<file path="src/rtl/mem_port_arbiter.sv">
// rtl/mem_port_arbiter.sv - fetch/data arbiter onto one single-ported memory
// Round-robin on ties, one outstanding transaction, watchdog abort on hung memory.
module mem_port_arbiter #(
   parameter int unsigned TIMEOUT  = 16,
   parameter logic [31:0] ERR_DATA = 32'h0000_0000
) (
   input  logic        clk,
   input  logic        rst,
   input  logic        if_req,
   input  logic [31:0] if_addr,
   output logic [31:0] if_rdata,
   output logic        if_ack,
   input  logic        d_req,
   input  logic        d_we,
   input  logic [31:0] d_addr,
   input  logic [31:0] d_wdata,
   input  logic [3:0]  d_wstrb,
   output logic [31:0] d_rdata,
   output logic        d_ack,
   output logic        mem_req,
   output logic        mem_we,
   output logic [31:0] mem_addr,
   output logic [31:0] mem_wdata,
   output logic [3:0]  mem_wstrb,
   input  logic [31:0] mem_rdata,
   input  logic        mem_ready,
   output logic        stall,
   output logic        err,
   output logic        err_src
);

   localparam int CW = (TIMEOUT < 2) ? 1 : $clog2(TIMEOUT);
   localparam logic [CW-1:0] CNT_LAST = CW'(TIMEOUT - 1);

   typedef enum logic [1:0] {IDLE, BUSY, DONE} state_t;

   state_t        state, state_next;
   logic          owner;        // 0 = fetch, 1 = data
   logic          last_grant;
   logic          grant;
   logic          grant_d;
   logic          complete;
   logic          expire;
   logic [CW-1:0] cnt;

   always_ff @(posedge clk) begin
      if (rst) state <= IDLE;
      else     state <= state_next;
   end

   always_comb begin
      state_next = state;
      grant      = 1'b0;
      grant_d    = 1'b0;
      complete   = 1'b0;
      expire     = 1'b0;
      case (state)
         IDLE: begin
            if (if_req | d_req) begin
               grant      = 1'b1;
               // on a tie, data wins unless data was the last one served
               grant_d    = d_req & (~if_req | ~last_grant);
               state_next = BUSY;
            end
         end
         BUSY: begin
            if (mem_ready) begin
               complete   = 1'b1;
               state_next = DONE;
            end else if (TIMEOUT != 0 && cnt == CNT_LAST) begin
               expire     = 1'b1;
               state_next = DONE;
            end
         end
         DONE:    state_next = IDLE;
         default: state_next = IDLE;
      endcase
   end

   always_ff @(posedge clk) begin
      if (rst) begin
         owner      <= 1'b0;
         last_grant <= 1'b0;
         cnt        <= '0;
         mem_req    <= 1'b0;
         mem_we     <= 1'b0;
         mem_addr   <= '0;
         mem_wdata  <= '0;
         mem_wstrb  <= '0;
         if_rdata   <= '0;
         d_rdata    <= '0;
         if_ack     <= 1'b0;
         d_ack      <= 1'b0;
         err        <= 1'b0;
         err_src    <= 1'b0;
      end else begin
         if_ack <= 1'b0;
         d_ack  <= 1'b0;
         err    <= 1'b0;
         if (grant) begin
            owner      <= grant_d;
            last_grant <= grant_d;
            cnt        <= '0;
            mem_req    <= 1'b1;
            mem_we     <= grant_d & d_we;
            mem_addr   <= grant_d ? d_addr  : if_addr;
            mem_wdata  <= grant_d ? d_wdata : 32'h0;
            mem_wstrb  <= grant_d ? d_wstrb : 4'h0;
         end
         if (state == BUSY) cnt <= cnt + CW'(1);
         if (state == DONE) cnt <= '0;
         if (complete || expire) begin
            mem_req <= 1'b0;
            if (owner) begin
               d_rdata <= complete ? mem_rdata : ERR_DATA;
               d_ack   <= 1'b1;
            end else begin
               if_rdata <= complete ? mem_rdata : ERR_DATA;
               if_ack   <= 1'b1;
            end
            if (expire) begin
               err     <= 1'b1;
               err_src <= owner;
            end
         end
      end
   end

   assign stall = (if_req & ~if_ack) | (d_req & ~d_ack);

endmodule

</file>
<file path="config.mk">
export PLATFORM = asap7
export DESIGN_NAME = mem_port_arbiter
export DESIGN_NICKNAME = d
export VERILOG_FILES = /design/src/rtl/mem_port_arbiter.sv
export SDC_FILE = /design/constraint.sdc
export NUM_CORES = 1
export LEC_CHECK = 0
export BUFFER_PORTS_ARGS = -buffer_cell BUFx2_ASAP7_75t_R
export CORE_MARGIN = 1.5
export CORE_UTILIZATION = 46
export CORNER = WC
export CTS_BUF_LIST = BUFx16f_ASAP7_75t_R
export DETAILED_ROUTE_END_ITERATION = 16
export PLACE_DENSITY = 0.82
export SYNTH_ARGS = -nofsm -noshare
export SYNTH_HDL_FRONTEND = slang
export SYNTH_SLANG_ARGS = --single-unit
</file>
<file path="constraint.sdc">
# times in ps, capacitances in fF
create_clock -name clk -period 325 [get_ports clk]
set_input_delay 48.75 -clock clk [delete_from_list [all_inputs] [get_ports clk]]
set_output_delay 48.75 -clock clk [all_outputs]
set_load 2 [all_outputs]
</file>
==> impl_metrics.sql, run 1 <==
INSERT INTO impl_metrics (metric_group, metric, value, unit) VALUES
('run_status', 'outcome', 'complete, but fails checks', ''),
('run_status', 'failed_checks', 'setup timing', ''),
('worst_hold_path', 'hold_path.startpoint', 'mem_rdata[20]', ''),
('detailed_routing', 'totalWireLength', '2.476', 'mm'),
('detailed_routing', 'routedWlPerCell', '2.043', 'um'),
('pwr', 'power-per-cell-area', '9318', 'mW/mm^2'),
('floorplan', 'overall_die_area', '305.5', 'um^2'),
('cts', 'tritoncts', 'built', ''),
('floorplan', 'die_width', '17.48', 'um'),
('setup_path', 'crit_type', 'reg2reg', ''),
('cells_and_area', 'area_growth_from_synthesis_to_final_layout', '36.06', '%'),
('place', 'pre_cts_ws', '-31.43', 'ps'),
('floorplan', 'core_area', '206.3', 'um^2'),
('cts', 'cts-buffers-inserted', '17', ''),
('timing', 'final_setup_violation_count', '140', ''),
('synthesis', 'netlist_area', '96.43', 'um^2'),
('cells_and_area', 'final.fill_count', '1039', ''),
('synthesis', 'syn_inst', '796', ''),
('detailed_routing', 'detail_route.first_pass.iterations', '4', ''),
('worst_hold_path', 'whs_path_cells', '3', ''),
('cts', 'cts_max_level', '4', ''),
('setup_path', 'path_max_fanout', '22', ''),
('synthesis', 'syn_nets', '934', ''),
('cells_and_area', 'layout-drive-gt1-share', '0.4846', ''),
('place', 'place.gp.congestion', '0.5680', ''),
('grt', 'first_global_vias', '7293', ''),
('cts', 'hold_buffers', '0', ''),
('setup_path', 'worst_path_required', '397', 'ps'),
('cells_and_area', 'mostFrequentLayoutCell', 'BUFx2', ''),
('timing', 'setup_tns', '-2373', 'ps'),
('pwr', 'leakagePower', '1920', 'nW'),
('grt', 'grt_first_pass_wirelength', '3.702', 'mm'),
('timing', 'fmax', '2.867', 'GHz'),
('timing', 'worst_pin_slew', '214.7', 'ps'),
('pwr', 'maximum_resistive_drop_on_vdd', '5236', 'uV'),
('timing', 'slew_headroom', '0.3291', ''),
('setup_path', 'start_kind', 'flop', ''),
('place', 'detailed_place_hpwl', '1.822', 'mm'),
('worst_hold_path', 'hold_path_end', 'd_rdata[20]$_SDFFE_PP0P_', ''),
('cells_and_area', 'layout_common_cells', '295 x BUFx2, 145 x DFFHQNx1, 144 x INVx1', ''),
('timing', 'maxSlewViolCount', '0', ''),
('synthesis', 'postSynthAreaPerCell', '0.1211', 'um^2'),
('setup_path', 'worst_endpoint_data_arrival_time', '421', 'ps'),
('cells_and_area', 'num_antenna_cells', '0', ''),
('pwr', 'total_power', '1.223', 'mW'),
('floorplan', 'fp.dieH', '17.48', 'um'),
('timing', 'finalWorstPathRequiredPeriod', '348.8', 'ps'),
('grt', 'maximum_number_of_pins_on_one_net_before_global_route_repair', '34', ''),
('setup_path', 'worstRegToRegCells', '5', ''),
('grt', 'grt_overflow_total', '0', ''),
('timing', 'post-route-worst-setup-slack', '-23.77', 'ps'),
('cts', 'cts.root.buffer_cell', 'BUFx16f', ''),
('floorplan', 'pin_count', '277', ''),
('timing', 'finalHoldWorstSlack', '6.737', 'ps'),
('place', 'port-buffer-count', '276', ''),
('detailed_routing', 'detailroute.via_count', '7890', ''),
('cts', 'clock_pin_transition_on_the_worst_setup_and_hold_timing_paths', '17', 'ps'),
('timing', 'layout_worst_path_cycle_share', '1.073', ''),
('detailed_routing', 'post_detailed_route_drc_marker_count', '0', ''),
('cts', 'cts.sinks', '145', ''),
('timing', 'finalClockSkew', '6.025', 'ps'),
('detailed_routing', 'final_antenna_net_count', '0', ''),
('floorplan', 'start_util', '0.4674', ''),
('flow_run', 'max_cap_viol_count', '0', ''),
('detailed_routing', 'route.detailed.vias_per_inst', '6.510', ''),
('cts', 'clk_latency', '80', 'ps'),
('synthesis', 'distinct_cell_type_count_after_synthesis', '24', ''),
('timing', 'grt_setup_unrepaired', 'yes', ''),
('timing', 'finalHoldViolations', '0', ''),
('worst_hold_path', 'worst_min_path_class', 'in2reg', ''),
('setup_path', 'cp-end-kind', 'flop', ''),
('cts', 'ctsLongestPathBuffers', '2', ''),
('synthesis', 'yosys_register_bits', '145', ''),
('setup_path', 'r2r_slack', '-24', 'ps'),
('setup_path', 'regToRegStartpoint', 'state[1]$_SDFFE_PP0P_', ''),
('setup_path', 'worstReg2RegEnd', 'mem_addr[3]$_SDFFE_PP0P_', ''),
('grt', 'global_route_usage_over_all_layers', '0.09449', ''),
('floorplan', 'placementRows', '53', ''),
('synthesis', 'post_synthesis_sequential_area_ratio', '0.4385', ''),
('synthesis', 'synth.yosys.warnings', '1', ''),
('detailed_routing', 'first_iter_violations', '146', ''),
('cells_and_area', 'finish.net_count', '1231', '');
-- worst max-delay path: stages (launching register included) --
cell	delay [ps]
DFFHQNx1	95
INVx2	29
OR3x2	86
BUFx6f	53
OR3x1	49
AND3x1	26
-- state kept, by name, indices dropped and copies added (netlist names), 2 cells and up --
name,count
mem_addr,32
mem_wdata,32
d_rdata,32
if_rdata,32
cnt,4
mem_wstrb,4
state,2
-- cells in the mapped netlist --
| library cell | number | area share |
|---|---|---|
| AND2x2 | 73 | 0.066 |
| AND3x1 | 68 | 0.062 |
| AND4x1 | 3 | 0.0032 |
| AND5x1 | 1 | 0.0012 |
| AO21x1 | 3 | 0.0027 |
| AO22x1 | 38 | 0.052 |
| AOI211x1 | 1 | 0.0018 |
| AOI21x1 | 33 | 0.040 |
| BUFx2 | 50 | 0.038 |
| BUFx3 | 9 | 0.0082 |
| BUFx6f | 4 | 0.0060 |
| DFFHQNx1 | 145 | 0.44 |
| INVx1 | 147 | 0.067 |
| INVx2 | 1 | 0.00060 |
| NAND2x1 | 34 | 0.031 |
| NOR2x1 | 6 | 0.0054 |
| OA211x2 | 4 | 0.0048 |
| OA21x2 | 71 | 0.075 |
| OAI21x1 | 1 | 0.0012 |
| OR2x2 | 1 | 0.00091 |
| OR3x1 | 97 | 0.088 |
| OR4x1 | 2 | 0.0021 |
| OR4x2 | 3 | 0.0036 |
| XOR2x2 | 1 | 0.0017 |
-- layer usage --
layer / wire length (um) / GRT usage / vias up
M1: - / - / 3160
M3: 1033 / 0.1616 / 603
M2: 896 / 0.2028 / 3976
M7: 0 / 0 / -
M6: 0 / 0 / 0
M4: 408 / 0.06994 / 149
M5: 137 / 0.03521 / 2
-- metrics by stage --
| step | utilization | instances | cell area [um^2] |
|---|---|---|---|
| floorplan | - | 796 | 99.41 |
| CTS | 0.6267 | 1205 | 129.3 |
| detailed placement | 0.5812 | 1165 | 119.9 |
| finish | 0.6359 | 1212 | 131.2 |
| global placement | 0.5812 | 1165 | 119.9 |
| global route | 0.6359 | 1212 | 131.2 |
-- report_power, final --
| part | internal, mW | switching [mW] | leakage [nW] |
|---|---|---|---|
| Combinational | 0.117 | 0.105 | 1380 |
| Sequential | 0.457 | 0.00791 | 385 |
| Clock | 0.340 | 0.193 | 156 |
-- cell type report --
class / instances / area, um^2 / share of cell area
clock buffer: 20 / 6.415 / 0.04889
tap: 106 / 3.091 / 0.02356
multi-input combinational: 440 / 43.03 / 0.3279
timing repair buffer: 341 / 28.88 / 0.2201
inverter: 148 / 6.561 / 0.05001
sequential: 145 / 42.28 / 0.3223
clock inverter: 12 / 0.9477 / 0.007223
-- repair_timing --
item | CTS | global route
gates resized for setup | 44 | 22
gates cloned | 6 | 5
hold endpoints to repair | 0 | 0
pin swaps | 8 | 26
setup buffers | 2 | 2
setup endpoints to repair | 139 | 142
-- cells by family after synthesis --
kind of cell,synth area share
flip-flops,0.4385
AO/OA/AOI/OAI,0.1774
XOR/XNOR,0.001663
buffers and inverters,0.1193
AND/OR/NAND/NOR,0.2632
-- worst max path at each step --
| stage | endpoint | cells after the start | startpoint | slack, ps |
|---|---|---|---|---|
| 6_report | mem_addr[3]$_SDFFE_PP0P_ | 5 | state[1]$_SDFFE_PP0P_ | -24 |
| 5_1_grt | mem_addr[3]$_SDFFE_PP0P_ | 5 | state[1]$_SDFFE_PP0P_ | -30 |
| 4_1_cts | mem_addr[16]$_SDFFE_PP0P_ | 5 | state[1]$_SDFFE_PP0P_ | -21 |
| 3_5_place_dp | mem_addr[14]$_SDFFE_PP0P_ | 5 | state[1]$_SDFFE_PP0P_ | -31 |
| 3_3_place_gp | mem_addr[1]$_SDFFE_PP0P_ | 5 | state[1]$_SDFFE_PP0P_ | -22 |
| 2_1_floorplan | if_rdata[10]$_SDFFE_PP0P_ | 5 | cnt[0]$_SDFFE_PP0P_ | -40 |
(Power assumes the default switching activity.)
==> inputs of run 2 (changes only) <==
- clock period: 325 -> 310 ps (I/O delays scaled with it)
==> run 2 against run 1 <==
The flow still finishes with violations (setup timing). Setup slack lost 30 ps. Sequential cell count is the same. Register-to-register slack lost 30 ps. Critical path type unchanged. Critical endpoint is now if_rdata[1]$_SDFFE_PP0P_.
==> impl_metrics.sql, run 2 (synthesized netlist as in run 1, its figures left out) <==
INSERT INTO impl_metrics (metric_group, metric, value, unit) VALUES
('setup_path', 'cp-end-kind', 'flop', ''),
('cells_and_area', 'layout_common_cells', '297 x BUFx2, 145 x INVx1, 145 x DFFHQNx1', ''),
('detailed_routing', 'detail_route.first_pass.iterations', '4', ''),
('grt', 'first_global_vias', '7725', ''),
('cts', 'cts_max_level', '4', ''),
('detailed_routing', 'route.detailed.vias_per_inst', '6.587', ''),
('timing', 'slew_headroom', '0.3325', ''),
('place', 'pre_cts_ws', '-48.69', 'ps'),
('pwr', 'power_frac_comb', '0.197', ''),
('run_status', 'outcome', 'complete, but fails checks', ''),
('detailed_routing', 'final_antenna_net_count', '0', ''),
('floorplan', 'pin_count', '277', ''),
('cells_and_area', 'layout-drive-gt1-share', '0.5183', ''),
('pwr', 'p_seq_frac', '0.380', ''),
('detailed_routing', 'post_detailed_route_drc_marker_count', '0', ''),
('timing', 'maxSlewViolCount', '0', ''),
('pwr', 'power.net_switching', '0.3170', 'mW'),
('setup_path', 'r2r_slack', '-54', 'ps'),
('timing', 'layout_worst_path_cycle_share', '1.174', ''),
('setup_path', 'regToRegStartpoint', 'cnt[1]$_SDFFE_PP0P_', ''),
('pwr', 'p_int', '0.9657', 'mW'),
('setup_path', 'worstRegToRegCells', '5', ''),
('timing', 'fmax', '2.747', 'GHz'),
('setup_path', 'worst_endpoint_data_arrival_time', '434', 'ps'),
('setup_path', 'critical_path.cell_chain', 'OR4x1, OR4x2, BUFx12f, AND3x1, OA21x2', ''),
('pwr', 'share_clk_of_total_power', '0.424', ''),
('cts', 'clk_latency', '87', 'ps'),
('floorplan', 'placementRows', '53', ''),
('grt', 'maximum_number_of_pins_on_one_net_before_global_route_repair', '37', ''),
('cts', 'tritoncts', 'built', ''),
('grt', 'grt_first_pass_wirelength', '3.874', 'mm'),
('floorplan', 'die_width', '17.48', 'um'),
('detailed_routing', 'totalWireLength', '2.578', 'mm'),
('setup_path', 'crit_type', 'reg2reg', ''),
('cts', 'cts-buffers-inserted', '17', ''),
('setup_path', 'cp_slowest_stage_delay', '82', 'ps'),
('timing', 'worst_pin_slew', '213.6', 'ps'),
('cells_and_area', 'register_area', '42.28', 'um^2'),
('detailed_routing', 'detailroute.via_count', '8095', ''),
('timing', 'setup_tns', '-5469', 'ps'),
('grt', 'grt_overflow_total', '0', ''),
('setup_path', 'crit_slowest_cell', 'DFFHQNx1', ''),
('cts', 'hold_buffers', '0', ''),
('floorplan', 'overall_die_area', '305.5', 'um^2'),
('setup_path', 'worst_path_required', '380', 'ps'),
('pwr', 'total_power', '1.285', 'mW'),
('pwr', 'leakagePower', '1950', 'nW'),
('setup_path', 'path_max_fanout', '24', ''),
('cts', 'cts.root.buffer_cell', 'BUFx16f', ''),
('cts', 'clock_pin_transition_on_the_worst_setup_and_hold_timing_paths', '17', 'ps'),
('cells_and_area', 'mostFrequentLayoutCell', 'BUFx2', ''),
('grt', 'global_route_usage_over_all_layers', '0.09882', ''),
('cells_and_area', 'area_growth_from_synthesis_to_final_layout', '37.90', '%'),
('cells_and_area', 'utilization', '0.6445', ''),
('place', 'place.gp.congestion', '0.5747', ''),
('detailed_routing', 'routedWlPerCell', '2.098', 'um'),
('cells_and_area', 'finish.net_count', '1250', ''),
('place', 'port-buffer-count', '276', ''),
('place', 'detailed_place_hpwl', '1.887', 'mm'),
('cells_and_area', 'num_antenna_cells', '0', ''),
('detailed_routing', 'first_iter_violations', '147', ''),
('worst_hold_path', 'worst_min_path_class', 'in2reg', ''),
('timing', 'grt_setup_unrepaired', 'yes', ''),
('flow_run', 'max_cap_viol_count', '0', ''),
('timing', 'finalHoldViolations', '0', ''),
('setup_path', 'setup.worst_path.end', 'if_rdata[1]$_SDFFE_PP0P_', ''),
('run_status', 'failed_checks', 'setup timing', ''),
('timing', 'finalWorstPathRequiredPeriod', '364.0', 'ps'),
('floorplan', 'fp.dieH', '17.48', 'um'),
('cells_and_area', 'final.fill_count', '1050', ''),
('timing', 'final_setup_violation_count', '143', ''),
('floorplan', 'core_area', '206.3', 'um^2'),
('timing', 'finalClockSkew', '14.87', 'ps'),
('setup_path', 'crit_start', 'cnt[1]$_SDFFE_PP0P_', ''),
('timing', 'post-route-worst-setup-slack', '-54.03', 'ps'),
('floorplan', 'start_util', '0.4674', ''),
('cells_and_area', 'multi_input_area', '43.67', 'um^2'),
('cts', 'ctsLongestPathBuffers', '2', ''),
('setup_path', 'start_kind', 'flop', ''),
('pwr', 'maximum_resistive_drop_on_vdd', '4673', 'uV'),
('cts', 'cts.sinks', '145', ''),
('setup_path', 'worstReg2RegEnd', 'if_rdata[1]$_SDFFE_PP0P_', ''),
('pwr', 'power-per-cell-area', '9660', 'mW/mm^2'),
('pwr', 'netSwitchingFraction', '0.2468', '');
## run 2: changes by cell type in the layout (fill, tap and decap cells not counted), moves of 2 or more
cell     change
AO22x1      -29
AO22x2      +29
BUFx12f      -2
BUFx2        +2
BUFx3       +14
BUFx6f       +6
INVx6        -3
## run 2: area by class of cell
| cell class | count | area share |
|---|---|---|
| clock buffers | 20 | 0.04824 |
| multi-input cells | 441 | 0.3284 |
| clock inverters | 10 | 0.004934 |
| inverters | 148 | 0.04956 |
| repair buffers | 359 | 0.2277 |
| flip-flops and latches | 145 | 0.3179 |
| well taps | 106 | 0.02324 |
## run 2: per-layer routing
metal  up-vias  track usage  routed length (um)
M3         609       0.1777                1110
M2        4144       0.2019                 910
M6           0            0                   0
M4         142      0.07315                 427
M5           2      0.03654                 130
M7           -            0                   0
M1        3198            -                   -
## run 2: how the worst min path moves through the flow
stage / endpoint / startpoint / cells past startpoint / slack, ps
after floorplan: d_rdata[17]$_SDFFE_PP0P_ / mem_rdata[17] / 2 / 56
after CTS: d_rdata[17]$_SDFFE_PP0P_ / mem_rdata[17] / 3 / 1
after global placement: d_rdata[17]$_SDFFE_PP0P_ / mem_rdata[17] / 3 / 90
final: d_rdata[18]$_SDFFE_PP0P_ / mem_rdata[18] / 3 / 3
after global routing: d_rdata[17]$_SDFFE_PP0P_ / mem_rdata[17] / 3 / 0.5
after detailed placement: d_rdata[17]$_SDFFE_PP0P_ / mem_rdata[17] / 3 / 90
## run 2: timing repair
item / in CTS / in global routing
gates resized for setup: 41 / 59
setup buffers: 5 / 8
pin swaps: 59 / 42
endpoints found under the setup margin: 139 / 144
gates cloned: 11 / 3
## run 2: per-stage QoR
| step | instance area, um^2 | instances | hold slack [ps] |
|---|---|---|---|
| after global placement | 120.7 | 1172 | 89.62 |
| after global routing | 133.0 | 1229 | 0.4944 |
| after detailed placement | 120.7 | 1172 | 90.15 |
| after CTS | 130.1 | 1218 | 1.133 |
| after floorplan | 99.54 | 796 | 55.74 |
| final | 133.0 | 1229 | 3.491 |
## run 2: worst max-delay path: cells and delay by family (launching register included)
family,cells,cell delay [ps]
simple gates,3,182
flops,1,82
buf+inv,1,38
compound gates,1,36
## run 2: power groups by stage
stage	Sequential (mW)	Combinational (mW)	Clock [mW]
after floorplan	0.499	0.159	0
after global placement	0.499	0.220	0
final	0.488	0.253	0.544
after global routing	0.489	0.263	0.562
after CTS	0.488	0.236	0.546
after detailed placement	0.499	0.221	0
==> inputs of run 3 (changes only) <==
- CORE_UTILIZATION: 46 -> 35
- CTS_BUF_LIST: BUFx16f_ASAP7_75t_R -> default
- PLACE_DENSITY: 0.82 -> 0.67
==> run 3 against run 2 <==
The flow still finishes with violations (setup timing). Sequential share of layout area is 3.6 points lower. Final cell count is 20% higher. Core utilization is 9.6 points lower. Clock power is 21% lower. Critical path depth stayed put. Non-clock buffer count is 231 higher. Largest cell class is now buffers. Die area is 26% higher. Register-to-register slack better by 8 ps. Largest power group is now registers. Via count is 10% higher. Critical endpoint is now if_rdata[2]$_SDFFE_PP0P_. Wire length is 10% higher. Total power is 6.9% lower. Setup slack better by 8.5 ps.
==> impl_metrics.sql, run 3 (synthesized netlist as in run 1, its figures left out) <==
INSERT INTO impl_metrics (metric_group, metric, value, unit) VALUES
('cts', 'cts.sinks', '145', ''),
('cells_and_area', 'layout-drive-gt1-share', '0.5835', ''),
('floorplan', 'die_width', '19.60', 'um'),
('place', 'port-buffer-count', '276', ''),
('timing', 'slew_headroom', '0.4727', ''),
('timing', 'finalClockSkew', '7.183', 'ps'),
('cts', 'tritoncts', 'built', ''),
('grt', 'maximum_number_of_pins_on_one_net_before_global_route_repair', '41', ''),
('setup_path', 'worstRegToRegCells', '5', ''),
('cts', 'clock_pin_transition_on_the_worst_setup_and_hold_timing_paths', '24', 'ps'),
('cells_and_area', 'layout_common_cells', '401 x BUFx2, 148 x BUFx3, 145 x DFFHQNx1', ''),
('setup_path', 'r2r_slack', '-46', 'ps'),
('timing', 'finalHoldWorstSlack', '9.033', 'ps'),
('run_status', 'failed_checks', 'setup timing', ''),
('floorplan', 'overall_die_area', '384.1', 'um^2'),
('cts', 'clk_latency', '122', 'ps'),
('detailed_routing', 'route.m3.wl', '1.243', 'mm'),
('floorplan', 'pin_count', '277', ''),
('floorplan', 'placementRows', '61', ''),
('setup_path', 'start_kind', 'flop', ''),
('cells_and_area', 'mostFrequentLayoutCell', 'BUFx2', ''),
('cells_and_area', 'utilization', '0.5490', ''),
('floorplan', 'core_area', '273.0', 'um^2'),
('cts', 'cts_max_level', '4', ''),
('cells_and_area', 'area_growth_from_synthesis_to_final_layout', '55.44', '%'),
('cells_and_area', 'layoutNonFillerInstCount', '1476', ''),
('cells_and_area', 'multi_input_area', '43.16', 'um^2'),
('cts', 'cts-buffers-inserted', '17', ''),
('setup_path', 'crit_type', 'reg2reg', ''),
('cells_and_area', 'final.fill_count', '1339', ''),
('pwr', 'leakagePower', '2306', 'nW'),
('run_status', 'outcome', 'complete, but fails checks', ''),
('timing', 'layout_worst_path_cycle_share', '1.147', ''),
('timing', 'maxSlewViolCount', '0', ''),
('pwr', 'maximum_resistive_drop_on_vdd', '3628', 'uV'),
('timing', 'final_setup_violation_count', '144', ''),
('detailed_routing', 'detail_route.first_pass.iterations', '4', ''),
('detailed_routing', 'm4_wl_post_dr', '429', 'um'),
('timing', 'setup_tns', '-4590', 'ps'),
('floorplan', 'start_util', '0.3532', ''),
('grt', 'grt_first_pass_wirelength', '4.187', 'mm'),
('detailed_routing', 'wl_m2', '1.055', 'mm'),
('timing', 'fmax', '2.813', 'GHz'),
('grt', 'first_global_vias', '8220', ''),
('detailed_routing', 'detailroute.via_count', '8920', ''),
('setup_path', 'worst_endpoint_data_arrival_time', '469', 'ps'),
('timing', 'finalHoldViolations', '0', ''),
('detailed_routing', 'totalWireLength', '2.837', 'mm'),
('detailed_routing', 'route.detailed.vias_per_inst', '6.043', ''),
('cells_and_area', 'register_area', '42.28', 'um^2'),
('setup_path', 'cp-end-kind', 'flop', ''),
('setup_path', 'regToRegStartpoint', 'cnt[2]$_SDFFE_PP0P_', ''),
('timing', 'post-route-worst-setup-slack', '-45.55', 'ps'),
('place', 'detailed_place_hpwl', '1.914', 'mm'),
('timing', 'finalWorstPathRequiredPeriod', '355.5', 'ps'),
('place', 'place_inst', '1187', ''),
('timing', 'grt_setup_unrepaired', 'yes', ''),
('setup_path', 'worstReg2RegEnd', 'if_rdata[2]$_SDFFE_PP0P_', ''),
('timing', 'worst_pin_slew', '168.7', 'ps'),
('worst_hold_path', 'worst_min_path_class', 'in2reg', ''),
('cts', 'cts.root.buffer_cell', 'BUFx4', ''),
('cts', 'ctsLongestPathBuffers', '2', ''),
('detailed_routing', 'post_detailed_route_drc_marker_count', '0', ''),
('flow_run', 'max_cap_viol_count', '0', ''),
('place', 'place.gp.congestion', '0.5613', ''),
('floorplan', 'fp.dieH', '19.60', 'um'),
('pwr', 'total_power', '1.196', 'mW'),
('worst_hold_path', 'whs_path_cells', '4', ''),
('grt', 'global_route_usage_over_all_layers', '0.08304', ''),
('cells_and_area', 'finish.net_count', '1480', ''),
('worst_hold_path', 'hold_path.startpoint', 'd_wdata[3]', ''),
('setup_path', 'worst_path_required', '423', 'ps'),
('detailed_routing', 'final_antenna_net_count', '0', ''),
('detailed_routing', 'routedWlPerCell', '1.922', 'um'),
('setup_path', 'path_max_fanout', '24', ''),
('pwr', 'power-per-cell-area', '7982', 'mW/mm^2'),
('detailed_routing', 'first_iter_violations', '161', ''),
('cells_and_area', 'num_antenna_cells', '0', ''),
('grt', 'grt_overflow_total', '0', ''),
('worst_hold_path', 'hold_path_end', 'mem_wdata[3]$_SDFFE_PP0P_', '');
[run 3: cell count changes in the layout (fill, tap and decap cells not counted), moves of 3 or more]
cell | previous run | this run
AO22x1 | 9 | 38
INVx1 | 145 | 141
BUFx16f | 20 | 0
BUFx12f | 10 | 7
BUFx2 | 297 | 401
BUFx6f | 24 | 30
BUFx3 | 26 | 148
INVx3 | 2 | 6
AO22x2 | 29 | 0
BUFx10 | 0 | 17
[run 3: metrics by stage]
stage               setup WS [ps]  instance area, um^2
floorplan                  -54.84                99.54
global placement           -39.69                121.3
detailed placement         -41.45                121.3
CTS                        -33.50                141.4
global route               -52.05                149.9
finish                     -45.55                149.9
[run 3: worst max-delay path: stages (launching register included)]
cell      delay, ps
DFFHQNx1         81
OR4x1            67
OR4x2            81
BUFx12f          39
AND3x1           34
OA21x2           36
[run 3: cell type report]
type                            count  share of cell area
Timing Repair Buffer              590              0.3268
Multi-Input combinational cell    440              0.2879
Sequential cell                   145              0.2821
Inverter                          148             0.04406
Clock buffer                       21             0.02957
Tap cell                          122             0.02373
Clock inverter                     10            0.005836
[run 3: worst max path at each step]
stage,start,endpoint
after global routing,cnt[2]$_SDFFE_PP0P_,if_rdata[2]$_SDFFE_PP0P_
final,cnt[2]$_SDFFE_PP0P_,if_rdata[2]$_SDFFE_PP0P_
after floorplan,cnt[0]$_SDFFE_PP0P_,if_rdata[10]$_SDFFE_PP0P_
after global placement,state[1]$_SDFFE_PP0P_,mem_addr[6]$_SDFFE_PP0P_
after detailed placement,state[1]$_SDFFE_PP0P_,mem_addr[0]$_SDFFE_PP0P_
after CTS,state[0]$_SDFFE_PP0P_,mem_wdata[20]$_SDFFE_PP0P_
[run 3: where the power goes]
group	total [mW]	switching, mW	internal, mW
Combinational	0.282	0.123	0.157
Sequential	0.485	0.00825	0.476
Clock	0.430	0.181	0.248
Total	1.20	0.313	0.881
[run 3: timing repair]
| action | CTS | global route |
|---|---|---|
| hold endpoints to repair | 135 | 7 |
| gates resized for setup | 44 | 163 |
| hold buffers | 167 | 7 |
| setup endpoints to repair | 167 | 281 |
| setup buffers | 19 | 55 |
| gates cloned | 2 | 8 |
| pin swaps | 25 | 24 |
[run 3: routing by layer]
metal,track usage,share of wire,up-vias
M2,0.1818,0.37,4508
M1,-,-,3657
M4,0.05561,0.15,117
M3,0.1493,0.44,638
M6,0,0,0
M7,0,0,-
M5,0.02409,0.038,0
